**src/rtl/mul_accumulator.sv**
```systemverilog
// mul_accumulator
//
// Accumulation stage for the multiply-accumulate path. Consumes a stream of
// 2N-bit unsigned products from the upstream multiplier and sums them into an
// ACC_W-bit accumulator. A beat tagged with in_last closes the sequence. The
// final sum, saturating term count and sticky overflow flag are then held
// until the consumer takes them.
//
// Parameters
//   N      operand width of the upstream multiplier (product width is 2N)
//   ACC_W  accumulator width, must be >= 2N
//   CNT_W  term-counter width
//
// Ports
//   clk        rising-edge clock
//   rst        asynchronous active-high reset
//   clr        synchronous abort; discards the sequence in progress
//   in_valid   prod carries a valid product
//   in_ready   block accepts a beat this cycle (decode of state only)
//   prod       unsigned product, 2N bits
//   in_last    final term of the current sequence
//   out_valid  result is held and valid
//   out_ready  consumer accepts the result
//   acc_out    accumulated sum, modulo 2^ACC_W
//   cnt_out    number of accepted terms, saturating at 2^CNT_W-1
//   ovf        sticky: the sum exceeded 2^ACC_W-1 during the sequence
module mul_accumulator #(
    parameter int N     = 4,
    parameter int ACC_W = 12,
    parameter int CNT_W = 4
) (
    input  logic               clk,
    input  logic               rst,
    input  logic               clr,
    input  logic               in_valid,
    output logic               in_ready,
    input  logic [2*N-1:0]     prod,
    input  logic               in_last,
    output logic               out_valid,
    input  logic               out_ready,
    output logic [ACC_W-1:0]   acc_out,
    output logic [CNT_W-1:0]   cnt_out,
    output logic               ovf
);

    typedef enum logic {
        ACC  = 1'b0,
        DONE = 1'b1
    } state_t;

    localparam logic [CNT_W-1:0] CNT_MAX = '1;

    state_t             state_reg, state_next;
    logic [ACC_W-1:0]   acc_reg, acc_next;
    logic [CNT_W-1:0]   cnt_reg, cnt_next;
    logic               ovf_reg, ovf_next;

    // One extra bit on top of the accumulator captures the carry out of
    // bit ACC_W-1, which is what feeds the sticky overflow flag.
    logic [ACC_W:0]     sum;
    logic               accept;

    assign sum    = {1'b0, acc_reg} + {{(ACC_W + 1 - 2*N){1'b0}}, prod};
    assign accept = in_valid & in_ready;

    // in_ready deliberately ignores clr: a beat presented during clr looks
    // accepted upstream but is dropped by the clr branch below.
    assign in_ready  = (state_reg == ACC);
    assign out_valid = (state_reg == DONE);
    assign acc_out   = acc_reg;
    assign cnt_out   = cnt_reg;
    assign ovf       = ovf_reg;

    always_comb begin
        state_next = state_reg;
        acc_next   = acc_reg;
        cnt_next   = cnt_reg;
        ovf_next   = ovf_reg;

        if (clr) begin
            // Abort wins over any beat, in_last or output handshake.
            state_next = ACC;
            acc_next   = '0;
            cnt_next   = '0;
            ovf_next   = 1'b0;
        end else begin
            case (state_reg)
                ACC: begin
                    if (accept) begin
                        acc_next = sum[ACC_W-1:0];
                        ovf_next = ovf_reg | sum[ACC_W];
                        if (cnt_reg != CNT_MAX) begin
                            cnt_next = cnt_reg + 1'b1;
                        end
                        if (in_last) begin
                            state_next = DONE;
                        end
                    end
                end
                DONE: begin
                    // Result stays frozen until the consumer takes it; the
                    // clear happens on the handshake edge so the next
                    // sequence starts from zero.
                    if (out_ready) begin
                        state_next = ACC;
                        acc_next   = '0;
                        cnt_next   = '0;
                        ovf_next   = 1'b0;
                    end
                end
                default: begin
                    state_next = ACC;
                end
            endcase
        end
    end

    always_ff @(posedge clk or posedge rst) begin
        if (rst) begin
            state_reg <= ACC;
            acc_reg   <= '0;
            cnt_reg   <= '0;
            ovf_reg   <= 1'b0;
        end else begin
            state_reg <= state_next;
            acc_reg   <= acc_next;
            cnt_reg   <= cnt_next;
            ovf_reg   <= ovf_next;
        end
    end

endmodule

```
**config.mk**
```make
export PLATFORM = asap7
export DESIGN_NAME = mul_accumulator
export DESIGN_NICKNAME = d
export VERILOG_FILES = /design/src/rtl/mul_accumulator.sv
export SDC_FILE = /design/constraint.sdc
export NUM_CORES = 1
export LEC_CHECK = 0
export ABC_CLOCK_PERIOD_IN_PS = 347
export CAP_MARGIN = 10
export CORE_AREA = 1.2 1.2 8.1 11
export CORNER = BC
export CTS_BUF_LIST = BUFx8_ASAP7_75t_R BUFx16f_ASAP7_75t_R
export DETAILED_ROUTE_END_ITERATION = 8
export DIE_AREA = 0 0 9.3 12.2
export DONT_BUFFER_PORTS = 1
export SETUP_SLACK_MARGIN = 20.0
export SLEW_MARGIN = 10
export SYNTH_ARGS = -nofsm -noshare
export SYNTH_HDL_FRONTEND = slang
export SYNTH_SLANG_ARGS = --single-unit
```
**constraint.sdc**
```tcl
# times in ps, capacitances in fF
create_clock -name clk -period 347 [get_ports clk]
set_input_delay 69.4 -clock clk [delete_from_list [all_inputs] [get_ports clk]]
set_output_delay 69.4 -clock clk [all_outputs]
set_load 2 [all_outputs]
```
**Word-level counts from Yosys, hierarchy flattened**

Cells that the tools add are included.

- Flip-flop bits (word level): 18
- Logic and storage cells: 33

- $add $sub $neg: 2
- Equality and inequality tests: 4
- Muxes and demuxes: 18
- Bitwise gates (word level): 3
- Reductions and logical operators: 2

Operators by type and width:

| cell | count |
|---|---|
| $mux W12 | 3 |
| $pmux W12 S2 | 1 |
| $mux W4 | 4 |
| $add A12 B8 Y13 | 1 |
| $pmux W4 S2 | 1 |
| $mux W1 | 7 |
| $ne A3 B2 Y1 const B | 2 |
| $add A4 B1 Y4 const B | 1 |
| $ne A4 B4 Y1 const B | 1 |
| $pmux W1 S2 | 2 |
| $ne A3 B3 Y1 const B | 1 |
| $reduce_and A3 Y1 | 1 |
| $reduce_and A2 Y1 | 1 |
| $and A1 B1 Y1 | 1 |
| $not A1 Y1 | 1 |
| $or A1 B1 Y1 | 1 |

**Logic depth before layout (Yosys ltp)**

Gate-level depths: netlist of the first run.

- Word-level depth: 5
- Mapped depth: 8

**Least setup slack after synthesis of the first run**

No wires, ideal clock.

- Path type: input to register
- Start point: input port prod[5]
- End point: register ovf_reg (netlist: ovf)
- Setup time: 15.2 ps
- Arrival time: 213.9 ps
- Required time: 331.8 ps
- Path slack: 117.9 ps
- Stages on the path: 7
- Cells stage by stage: INVx1 -> AO22x1 -> AO221x1 -> OA211x2 -> MAJx2 -> OR4x1 -> AOI21x1

- Longest elaborated chain between the ends: 5

Ends and longest elaborated chain:

| element | line | text |
|---|---|---|
| start: declaration | 37 | `input logic [2*N-1:0] prod,` |
| $add A12 B8 Y13 | 63 | `assign sum = {1'b0, acc_reg} + {{(ACC_W + 1 - 2*N){1'b0}}, prod};` |
| $or A1 B1 Y1 | 91 | `ovf_next = ovf_reg \| sum[ACC_W];` |
| $mux W1 | 89 | `if (accept) begin` |
| $pmux W1 S2 | 87 | `case (state_reg)` |
| $mux W1 | 80 | `if (clr) begin` |
| end signal: assignment | 128 | `ovf_reg <= ovf_next;` |
| end: declaration | 56 | `logic ovf_reg, ovf_next;` |

No other way between the ends. The select of a mux whose other input is x is not followed.
A chain may end at the register's enable or synchronous reset.

**Final worst setup path of the first run**

- Start point: register acc_reg[4] (netlist: acc_out[4])
- End point: register ovf_reg (netlist: ovf)

- Longest elaborated chain between the ends: 5

Ends and longest elaborated chain:

| element | line | text |
|---|---|---|
| start: declaration | 54 | `logic [ACC_W-1:0] acc_reg, acc_next;` |
| start signal: assignment | 126 | `acc_reg <= acc_next;` |
| $add A12 B8 Y13 | 63 |  |
| $or A1 B1 Y1 | 91 |  |
| $mux W1 | 89 |  |
| $pmux W1 S2 | 87 |  |
| $mux W1 | 80 |  |

No other way between the ends. The select of a mux whose other input is x is not followed.

==> results of run 1 <==
==> final cells by class <==
type,instances,area (µm²)
Tie cell,18,0.7873
Clock buffer,3,0.5249
Fill cell,345,42.68
Tap cell,70,2.041
Sequential cell,18,6.823
Multi-Input combinational cell,96,10.60
Inverter,27,1.356
==> cells by family after synthesis <==
kind of cell | after synthesis
fa+ha+maj | 2
xor+xnor | 9
compound gates | 48
flops | 18
buf+inv | 31
other cells | 1
simple gates | 37
==> layer usage <==
layer | vias up | routed length (µm) | GRT usage
M7 | - | 0 | 0
M6 | 0 | 0 | 0
M5 | 0 | 17 | 0.01529
M4 | 20 | 46 | 0.02066
M3 | 79 | 190 | 0.08632
M2 | 744 | 136 | 0.08566
M1 | 509 | - | -
==> layout by cell type (no fill, tap or decap), drive strengths merged, types with 5 or more instances in the layout <==
cell,instances
OAI21,9
AND3,7
INV,27
DFFASRHQN,18
AO21,12
NAND2,7
AO22,5
OR3,7
XNOR2,8
AND2,7
TIEHI,18
OA21,8
==> cells in the mapped netlist, drive strengths merged, types with 2 or more instances <==
master,n,area share
OAI21,9,0.055
INV,27,0.071
AND2,7,0.032
OR4,3,0.016
BUF,4,0.020
OR3,7,0.032
NAND2,7,0.035
AOI21,4,0.024
XNOR2,8,0.068
AO21,12,0.055
AOI22,2,0.015
OA21,8,0.043
NOR2,3,0.014
MAJ,2,0.014
DFFASRHQN,18,0.36
AND3,7,0.033
OA211,4,0.024
AO22,5,0.035
==> worst max-delay path, stage by stage (launching register included) <==
cell,delay [ps]
DFFASRHQNx1,67
XNOR2x1,30
NAND2x2,10
AO21x1,16
OA211x2,26
MAJx2,30
OR4x1,30
AOI21x1,10
==> through the flow <==
step,hold slack [ps],cell area [µm²],setup WS [ps]
final,40.79,22.13,111.9
after global routing,42.19,22.13,106.0
after CTS,40.55,22.13,113.2
after detailed placement,39.69,21.61,110.0
after global placement,40.43,21.61,111.6
after floorplan,38.26,19.95,117.9
==> report_power, final <==
part	switching [mW]	leakage [nW]	internal [mW]
clock	0.0245	0.457	0.0392
sequential	0.0286	1.90	0.0846
combinational	0.0881	7.91	0.0807
==> worst max path at each step <==
stage	depth (start not counted)	startpoint	to	slack [ps]
5_1_grt	7	acc_out[4]$_DFFE_PP0P_	ovf$_DFFE_PP0P_	106
2_1_floorplan	7	prod[5]	ovf$_DFFE_PP0P_	118
6_report	7	acc_out[4]$_DFFE_PP0P_	ovf$_DFFE_PP0P_	112
4_1_cts	7	acc_out[4]$_DFFE_PP0P_	ovf$_DFFE_PP0P_	113
3_3_place_gp	7	prod[5]	ovf$_DFFE_PP0P_	112
3_5_place_dp	7	prod[5]	ovf$_DFFE_PP0P_	110
==> flow_metrics.env, run 1 <==
export IMPL_outcome="complete, no violations"
export IMPL_rsz0062_at_grt="no"
export IMPL_finalNetCount=178
export IMPL_path_max_fanout=7
export IMPL_port_buffers=0
export IMPL_synth_cell_types=35
export IMPL_wirelength_um=391
export IMPL_setup_tns_ps=0
export IMPL_syn_inst=146
export IMPL_drt_iter0_markers=27
export IMPL_coreArea_um2=64.81
export IMPL_endpoint_kind="register"
export IMPL_ir_worst_vdd_uv=2254
export IMPL_r2r_slack_ps=112
export IMPL_cts_tree="done"
export IMPL_synth_seq_cells=18
export IMPL_viasPerCell=5.828
export IMPL_initial_core_util=0.2963
export IMPL_syn_area_um2=19.20
export IMPL_ios=33
export IMPL_cts_resized=0
export IMPL_fin_crit_sh=0.6777
export IMPL_die_area_um2=113.5
export IMPL_grt_pass1_vias=1278
export IMPL_clock_root_buffer="BUFx8"
export IMPL_grt_pass1_wl_um=623
export IMPL_synth_avg_cell_area_um2=0.1315
export IMPL_final_hold_viol_count=0
export IMPL_gr_total_overflow=0
export IMPL_drc_errors=0
export IMPL_h_tree_depth=1
export IMPL_final_cells=232
export IMPL_min_period_ps=235.1
export IMPL_whs_path_depth=1
export IMPL_synth_compound_area_frac=0.2855
export IMPL_grt_max_degree=19
export IMPL_min_from="ovf$_DFFE_PP0P_"
export IMPL_start_kind="register"
export IMPL_clkSinkCount=18
export IMPL_worstHoldPathType="register to register"
export IMPL_synth_xor_area_frac=0.07593
export IMPL_critPathArrivalTime_ps=255
export IMPL_vias=1352
export IMPL_power_mw=0.3456
export IMPL_drv_cap=0
export IMPL_required_ps=366
export IMPL_gp_congestion=0.5704
export IMPL_worst_pin_slew_ps=112.2
export IMPL_timing_rr_start="acc_out[4]$_DFFE_PP0P_"
export IMPL_grt_usage=0.04259
export IMPL_cts_hold_buffers_added=0
export IMPL_synthSimpleGateAreaFrac=0.1769
export IMPL_avgRoutedWirePerCell_um=1.685
export IMPL_reg2reg_depth=7
export IMPL_path_clk_slew_ps=10
export IMPL_syn2layout_area_growth_pct=15.26
export IMPL_fmax_ghz=4.253
export IMPL_synth_yosys_seq_area_share=0.3554
export IMPL_diodes=0
export IMPL_dr_pass1_iters=2
export IMPL_drive_gt1_frac=0.2840
export IMPL_hpwl_um=312.6
export IMPL_power_density_nw_per_um2=15620
export IMPL_numCtsBuffers=3
export IMPL_die_x_um=9.300
export IMPL_ant_nets=0
export IMPL_async_flop_share=1.000
export IMPL_total_leakage_power_nw=10.27
export IMPL_dp_cells=229
export IMPL_slew_viol_final=0
export IMPL_crit_type="register to register"
export IMPL_synth_flop_cell="DFFASRHQNx1"
export IMPL_finalSetupViolCount=0
export IMPL_die_height_um=12.20
export IMPL_clock_skew_ps=0.9336
export IMPL_rows=35
export IMPL_clockBufferDepth=2
export IMPL_post_cts_setup_buffers=0
export IMPL_largest_reg_flops=12
export IMPL_synth_comb_area_leader="compound AO/OA/AOI/OAI gates"
export IMPL_hold_end="ovf$_DFFE_PP0P_"
export IMPL_final_util=0.3415
export IMPL_regToRegEndpoint="ovf$_DFFE_PP0P_"
export IMPL_synth_fa_ha_area_frac=0.01367
export IMPL_clkLatencyLatePin_ps=33
export IMPL_slew_headroom=0.6493
export IMPL_ys_warnings_count=1
No activity file was read; power rests on OpenSTA's default activity.
==> inputs of run 2 (changes only) <==
Settings changed: ABC_CLOCK_PERIOD_IN_PS 347 to 220.
Clock period 347 ps to 220 ps, I/O delays scaled along.
==> run 2 against run 1 <==
  * Wire length is 5.1% higher
  * Maximum frequency is 13% higher
  * Largest power group unchanged
  * Global-route usage is 0.20 points higher
  * Non-clock buffer count is 24 higher
  * Power is 82% higher
==> flow_metrics.env, run 2 (synthesized netlist as in run 1, its figures left out) <==
export IMPL_cts_tree="done"
export IMPL_initial_core_util=0.2963
export IMPL_grt_pass1_vias=1365
export IMPL_slew_viol_final=0
export IMPL_min_period_ps=208.8
export IMPL_power_density_nw_per_um2=25800
export IMPL_critical_path_max_stage_delay_ps=54
export IMPL_final_util=0.3757
export IMPL_final_common_cell="BUFx3"
export IMPL_finalSetupViolCount=0
export IMPL_intPower_mw=0.3884
export IMPL_post_dp_cell_area_um2=22.86
export IMPL_crit_slowest_cell="DFFASRHQNx1"
export IMPL_hpwl_um=330
export IMPL_clockPowerShare=0.160
export IMPL_rows=35
export IMPL_endpoint_kind="register"
export IMPL_drc_errors=0
export IMPL_power_switching_mw=0.2397
export IMPL_worst_slack_ps=11.24
export IMPL_die_x_um=9.300
export IMPL_outcome="complete, no violations"
export IMPL_largest_reg_flops=12
export IMPL_slew_headroom=0.6425
export IMPL_path_max_fanout=7
export IMPL_gp_congestion=0.4868
export IMPL_pre_cts_ws_ps=4.206
export IMPL_drv_cap=0
export IMPL_avgRoutedWirePerCell_um=1.605
export IMPL_worst_pin_slew_ps=114.4
export IMPL_rsz0062_at_grt="yes"
export IMPL_h_tree_depth=1
export IMPL_fin_crit_sh=0.9489
export IMPL_clockBufferDepth=2
export IMPL_drt_iter0_markers=14
export IMPL_crit_type="register to register"
export IMPL_path_clk_slew_ps=11
export IMPL_final_hold_viol_count=0
export IMPL_die_area_um2=113.5
export IMPL_grt_usage=0.04464
export IMPL_seqPwrFrac=0.269
export IMPL_worstHoldPathType="input pin to register"
export IMPL_required_ps=240
export IMPL_pwr_share_comb=0.571
export IMPL_finalNetCount=202
export IMPL_port_buffers=0
export IMPL_grt_max_degree=19
export IMPL_fmax_ghz=4.790
export IMPL_cts_hold_buffers_added=0
export IMPL_wirelength_um=411
export IMPL_switching_share=0.3816
export IMPL_path_buf_inv=0
export IMPL_coreArea_um2=64.81
export IMPL_crit_family="flip-flops"
export IMPL_grt_pass1_wl_um=650
export IMPL_critPathArrivalTime_ps=229
export IMPL_clkLatencyLatePin_ps=33
export IMPL_ant_nets=0
export IMPL_final_area_um2=24.35
export IMPL_ios=33
export IMPL_clock_skew_ps=1.463
export IMPL_viasPerCell=5.609
export IMPL_dr_pass1_iters=3
export IMPL_start_kind="register"
export IMPL_clkSinkCount=18
export IMPL_ir_worst_vdd_uv=4167
export IMPL_clock_root_buffer="BUFx8"
export IMPL_diodes=0
export IMPL_die_height_um=12.20
export IMPL_total_leakage_power_nw=12.44
export IMPL_numCtsBuffers=3
export IMPL_gr_total_overflow=0
export IMPL_syn2layout_area_growth_pct=26.80
export IMPL_vias=1436
export IMPL_cp_cell_sequence="XNOR2x2 > NAND2x2 > AO21x1 > OA211x2 > MAJx2 > OR4x1 > AOI21x1"
export IMPL_final_cell_mix="BUFx3, INVx1, DFFASRHQNx1, TIEHIx1, AO21x1"
export IMPL_drive_gt1_frac=0.3978
export IMPL_setup_tns_ps=0
==> run 2: worst paths after layout <==
path                                             start                     end  slack [ps]  depth (start not counted)
min in group asynchronous                          rst  acc_out[0]$_DFFE_PP0P_          24                          1
worst min register to register         ovf$_DFFE_PP0P_         ovf$_DFFE_PP0P_          40                          1
worst max register to register  acc_out[3]$_DFFE_PP0P_         ovf$_DFFE_PP0P_          11                          7
max in group asynchronous                          rst  acc_out[6]$_DFFE_PP0P_         178                          1
worst min-delay path                               clr         ovf$_DFFE_PP0P_          18                          2
worst max-delay path            acc_out[3]$_DFFE_PP0P_         ovf$_DFFE_PP0P_          11                          7
==> run 2: routing by layer <==
layer / wire length (µm) / track usage
M7: 0 / 0
M6: 0 / 0
M5: 15 / 0.01420
M4: 36 / 0.02066
M3: 208 / 0.09496
M2: 150 / 0.08694
==> run 2: what timing repair did <==
action,in CTS,in global routing
pin swaps,5,7
setup endpoints to repair,6,8
resized for setup,3,1
setup buffers,4,6
==> run 2: through the flow <==
stage | std cells | hold WS (ps) | total power [mW]
3_5_place_dp | 243 | 39.63 | 0.4859
4_1_cts | 250 | 17.60 | 0.6140
6_report | 256 | 17.61 | 0.6281
2_1_floorplan | 163 | 38.11 | 0.4326
3_3_place_gp | 243 | 40.15 | 0.4849
5_1_grt | 256 | 17.00 | 0.6513
==> run 2: power by group through the flow <==
stage	registers, mW	clock network (mW)	logic [mW]
floorplan	0.167	0	0.266
global placement	0.172	0	0.313
detailed placement	0.172	0	0.314
CTS	0.170	0.101	0.343
global route	0.171	0.105	0.375
finish	0.169	0.101	0.359
==> run 2: layout make-up <==
| type | instances | area (µm²) |
|---|---|---|
| clock buffers | 3 | 0.5249 |
| fillers | 339 | 40.46 |
| well taps | 70 | 2.041 |
| flip-flops and latches | 18 | 6.823 |
| tie cells | 18 | 0.7873 |
| multi-input cells | 96 | 10.66 |
| repair buffers | 24 | 2.158 |
| inverters | 27 | 1.356 |
==> inputs of run 3 (changes only) <==
Settings changed: CORE_AREA 1.2 1.2 8.1 11 to 1.2 1.2 6.1 8.2, CTS_BUF_LIST BUFx8_ASAP7_75t_R BUFx16f_ASAP7_75t_R to BUFx16f_ASAP7_75t_R, DIE_AREA 0 0 9.3 12.2 to 0 0 7.3 9.4, PLACE_DENSITY set to 0.77.
==> run 3 against run 2 <==
  * Sequential cell count is the same
  * Critical endpoint unchanged
  * Wire length increased by 0.73%
  * Critical path depth unchanged
==> flow_metrics.env, run 3 (synthesized netlist as in run 1, its figures left out) <==
export IMPL_rows=25
export IMPL_grt_pass1_vias=1491
export IMPL_total_leakage_power_nw=12.92
export IMPL_crit_slowest_cell="DFFASRHQNx1"
export IMPL_avgRoutedWirePerCell_um=1.762
export IMPL_grt_pass1_wl_um=674
export IMPL_dr_pass1_iters=2
export IMPL_outcome="complete, no violations"
export IMPL_largest_reg_flops=12
export IMPL_coreArea_um2=32.44
export IMPL_vias=1482
export IMPL_crit_type="register to register"
export IMPL_path_clk_slew_ps=8
export IMPL_whs_path_depth=2
export IMPL_port_buffers=0
export IMPL_worst_pin_slew_ps=111.1
export IMPL_ios=33
export IMPL_final_cell_mix="BUFx3, INVx1, DFFASRHQNx1, TIEHIx1, AO21x1"
export IMPL_endpoint_kind="register"
export IMPL_pre_cts_ws_ps=4.092
export IMPL_final_hold_viol_count=0
export IMPL_die_height_um=9.400
export IMPL_clock_root_buffer="BUFx16f"
export IMPL_clockBufferDepth=2
export IMPL_ir_worst_vdd_uv=12300
export IMPL_power_density_nw_per_um2=29560
export IMPL_required_ps=234
export IMPL_clkSinkCount=18
export IMPL_syn2layout_area_growth_pct=25.59
export IMPL_gp_congestion=0.5171
export IMPL_wirelength_um=414
export IMPL_numCtsBuffers=3
export IMPL_multi_input_area_um2=10.66
export IMPL_finalSetupViolCount=0
export IMPL_finalNetCount=201
export IMPL_grt_max_degree=19
export IMPL_die_area_um2=68.62
export IMPL_final_common_cell="BUFx3"
export IMPL_gr_total_overflow=0
export IMPL_drc_errors=0
export IMPL_initial_core_util=0.5919
export IMPL_drv_cap=0
export IMPL_path_max_fanout=7
export IMPL_slew_headroom=0.6528
export IMPL_fillerInstances=165
export IMPL_start_kind="register"
export IMPL_die_x_um=7.300
export IMPL_critPathArrivalTime_ps=225
export IMPL_h_tree_depth=1
export IMPL_cp_depth=7
export IMPL_crit_family="flip-flops"
export IMPL_clock_skew_ps=1.283
export IMPL_cts_tree="done"
export IMPL_critical_path_max_stage_delay_ps=53
export IMPL_cp_cell_sequence="XNOR2x2 > NAND2x2 > AO21x1 > OA211x2 > MAJx2 > OR4x1 > AOI21x1"
export IMPL_setup_tns_ps=0
export IMPL_drt_iter0_markers=11
export IMPL_dp_cells=221
export IMPL_rsz0062_at_grt="yes"
export IMPL_viasPerCell=6.306
export IMPL_worst_slack_ps=9.511
export IMPL_reg2reg_depth=7
export IMPL_clkLatencyLatePin_ps=28
export IMPL_path_buf_inv=0
export IMPL_diodes=0
export IMPL_register_area_um2=6.823
export IMPL_hpwl_um=321.8
export IMPL_slew_viol_final=0
export IMPL_grt_usage=0.07800
export IMPL_fin_crit_sh=0.9568
export IMPL_drive_gt1_frac=0.3946
export IMPL_worstHoldPathType="input pin to register"
export IMPL_final_cells=235
export IMPL_fmax_ghz=4.751
export IMPL_min_period_ps=210.5
export IMPL_ant_nets=0
export IMPL_power_mw=0.7129
[run 3: layer usage]
| metal | up-vias | global-route usage | wire length (µm) |
|---|---|---|---|
| M3 | 101 | 0.1785 | 234 |
| M7 | - | 0 | 0 |
| M6 | 0 | 0 | 0 |
| M2 | 806 | 0.1364 | 114 |
| M4 | 20 | 0.03583 | 45 |
| M1 | 555 | - | - |
| M5 | 0 | 0.02451 | 19 |
[run 3: final timing paths]
path                                             start                 endpoint  slack (ps)
worst max-delay path            acc_out[3]$_DFFE_PP0P_          ovf$_DFFE_PP0P_          10
worst min-delay path                           prod[0]   acc_out[0]$_DFFE_PP0P_          24
worst max register to register  acc_out[3]$_DFFE_PP0P_          ovf$_DFFE_PP0P_          10
worst min register to register         ovf$_DFFE_PP0P_          ovf$_DFFE_PP0P_          41
max in group asynchronous                          rst          ovf$_DFFE_PP0P_         172
min in group asynchronous                          rst  acc_out[10]$_DFFE_PP0P_          29
[run 3: worst reg2reg max path: cells and delay by family, from the launching register on]
family,cells,stage delay (ps)
simple gates,2,36
xor+xnor,1,29
compound gates,3,49
fa+ha+maj,1,30
flops,1,53
[run 3: cell type report]
class                      instances  area share
inverter                          27     0.05623
sequential                        18      0.2830
tap                               50     0.06046
clock buffer                       3     0.03990
timing repair buffer              23     0.08585
tie                               18     0.03265
multi-input combinational         96      0.4420
[run 3: timing repair]
| action | CTS | global route |
|---|---|---|
| pin swaps | 9 | 7 |
| hold buffers | 0 | 0 |
| gates resized for setup | 4 | 0 |
| setup buffers | 6 | 5 |
| setup endpoints to repair | 6 | 10 |
| hold endpoints to repair | 0 | 0 |
[run 3: power breakdown]
| group | internal (mW) | switching [mW] |
|---|---|---|
| Combinational | 0.201 | 0.168 |
| Clock | 0.124 | 0.0471 |
| Sequential | 0.134 | 0.0385 |
| Total | 0.459 | 0.254 |
[run 3: stage by stage]
step | util | hold WS, ps | cell area, µm²
4_1_cts | 0.7299 | 23.86 | 23.68
3_5_place_dp | 0.6813 | 39.93 | 22.10
3_3_place_gp | 0.6813 | 40.01 | 22.10
6_report | 0.7434 | 23.66 | 24.12
2_1_floorplan | - | 38.11 | 19.97
5_1_grt | 0.7434 | 24.06 | 24.12
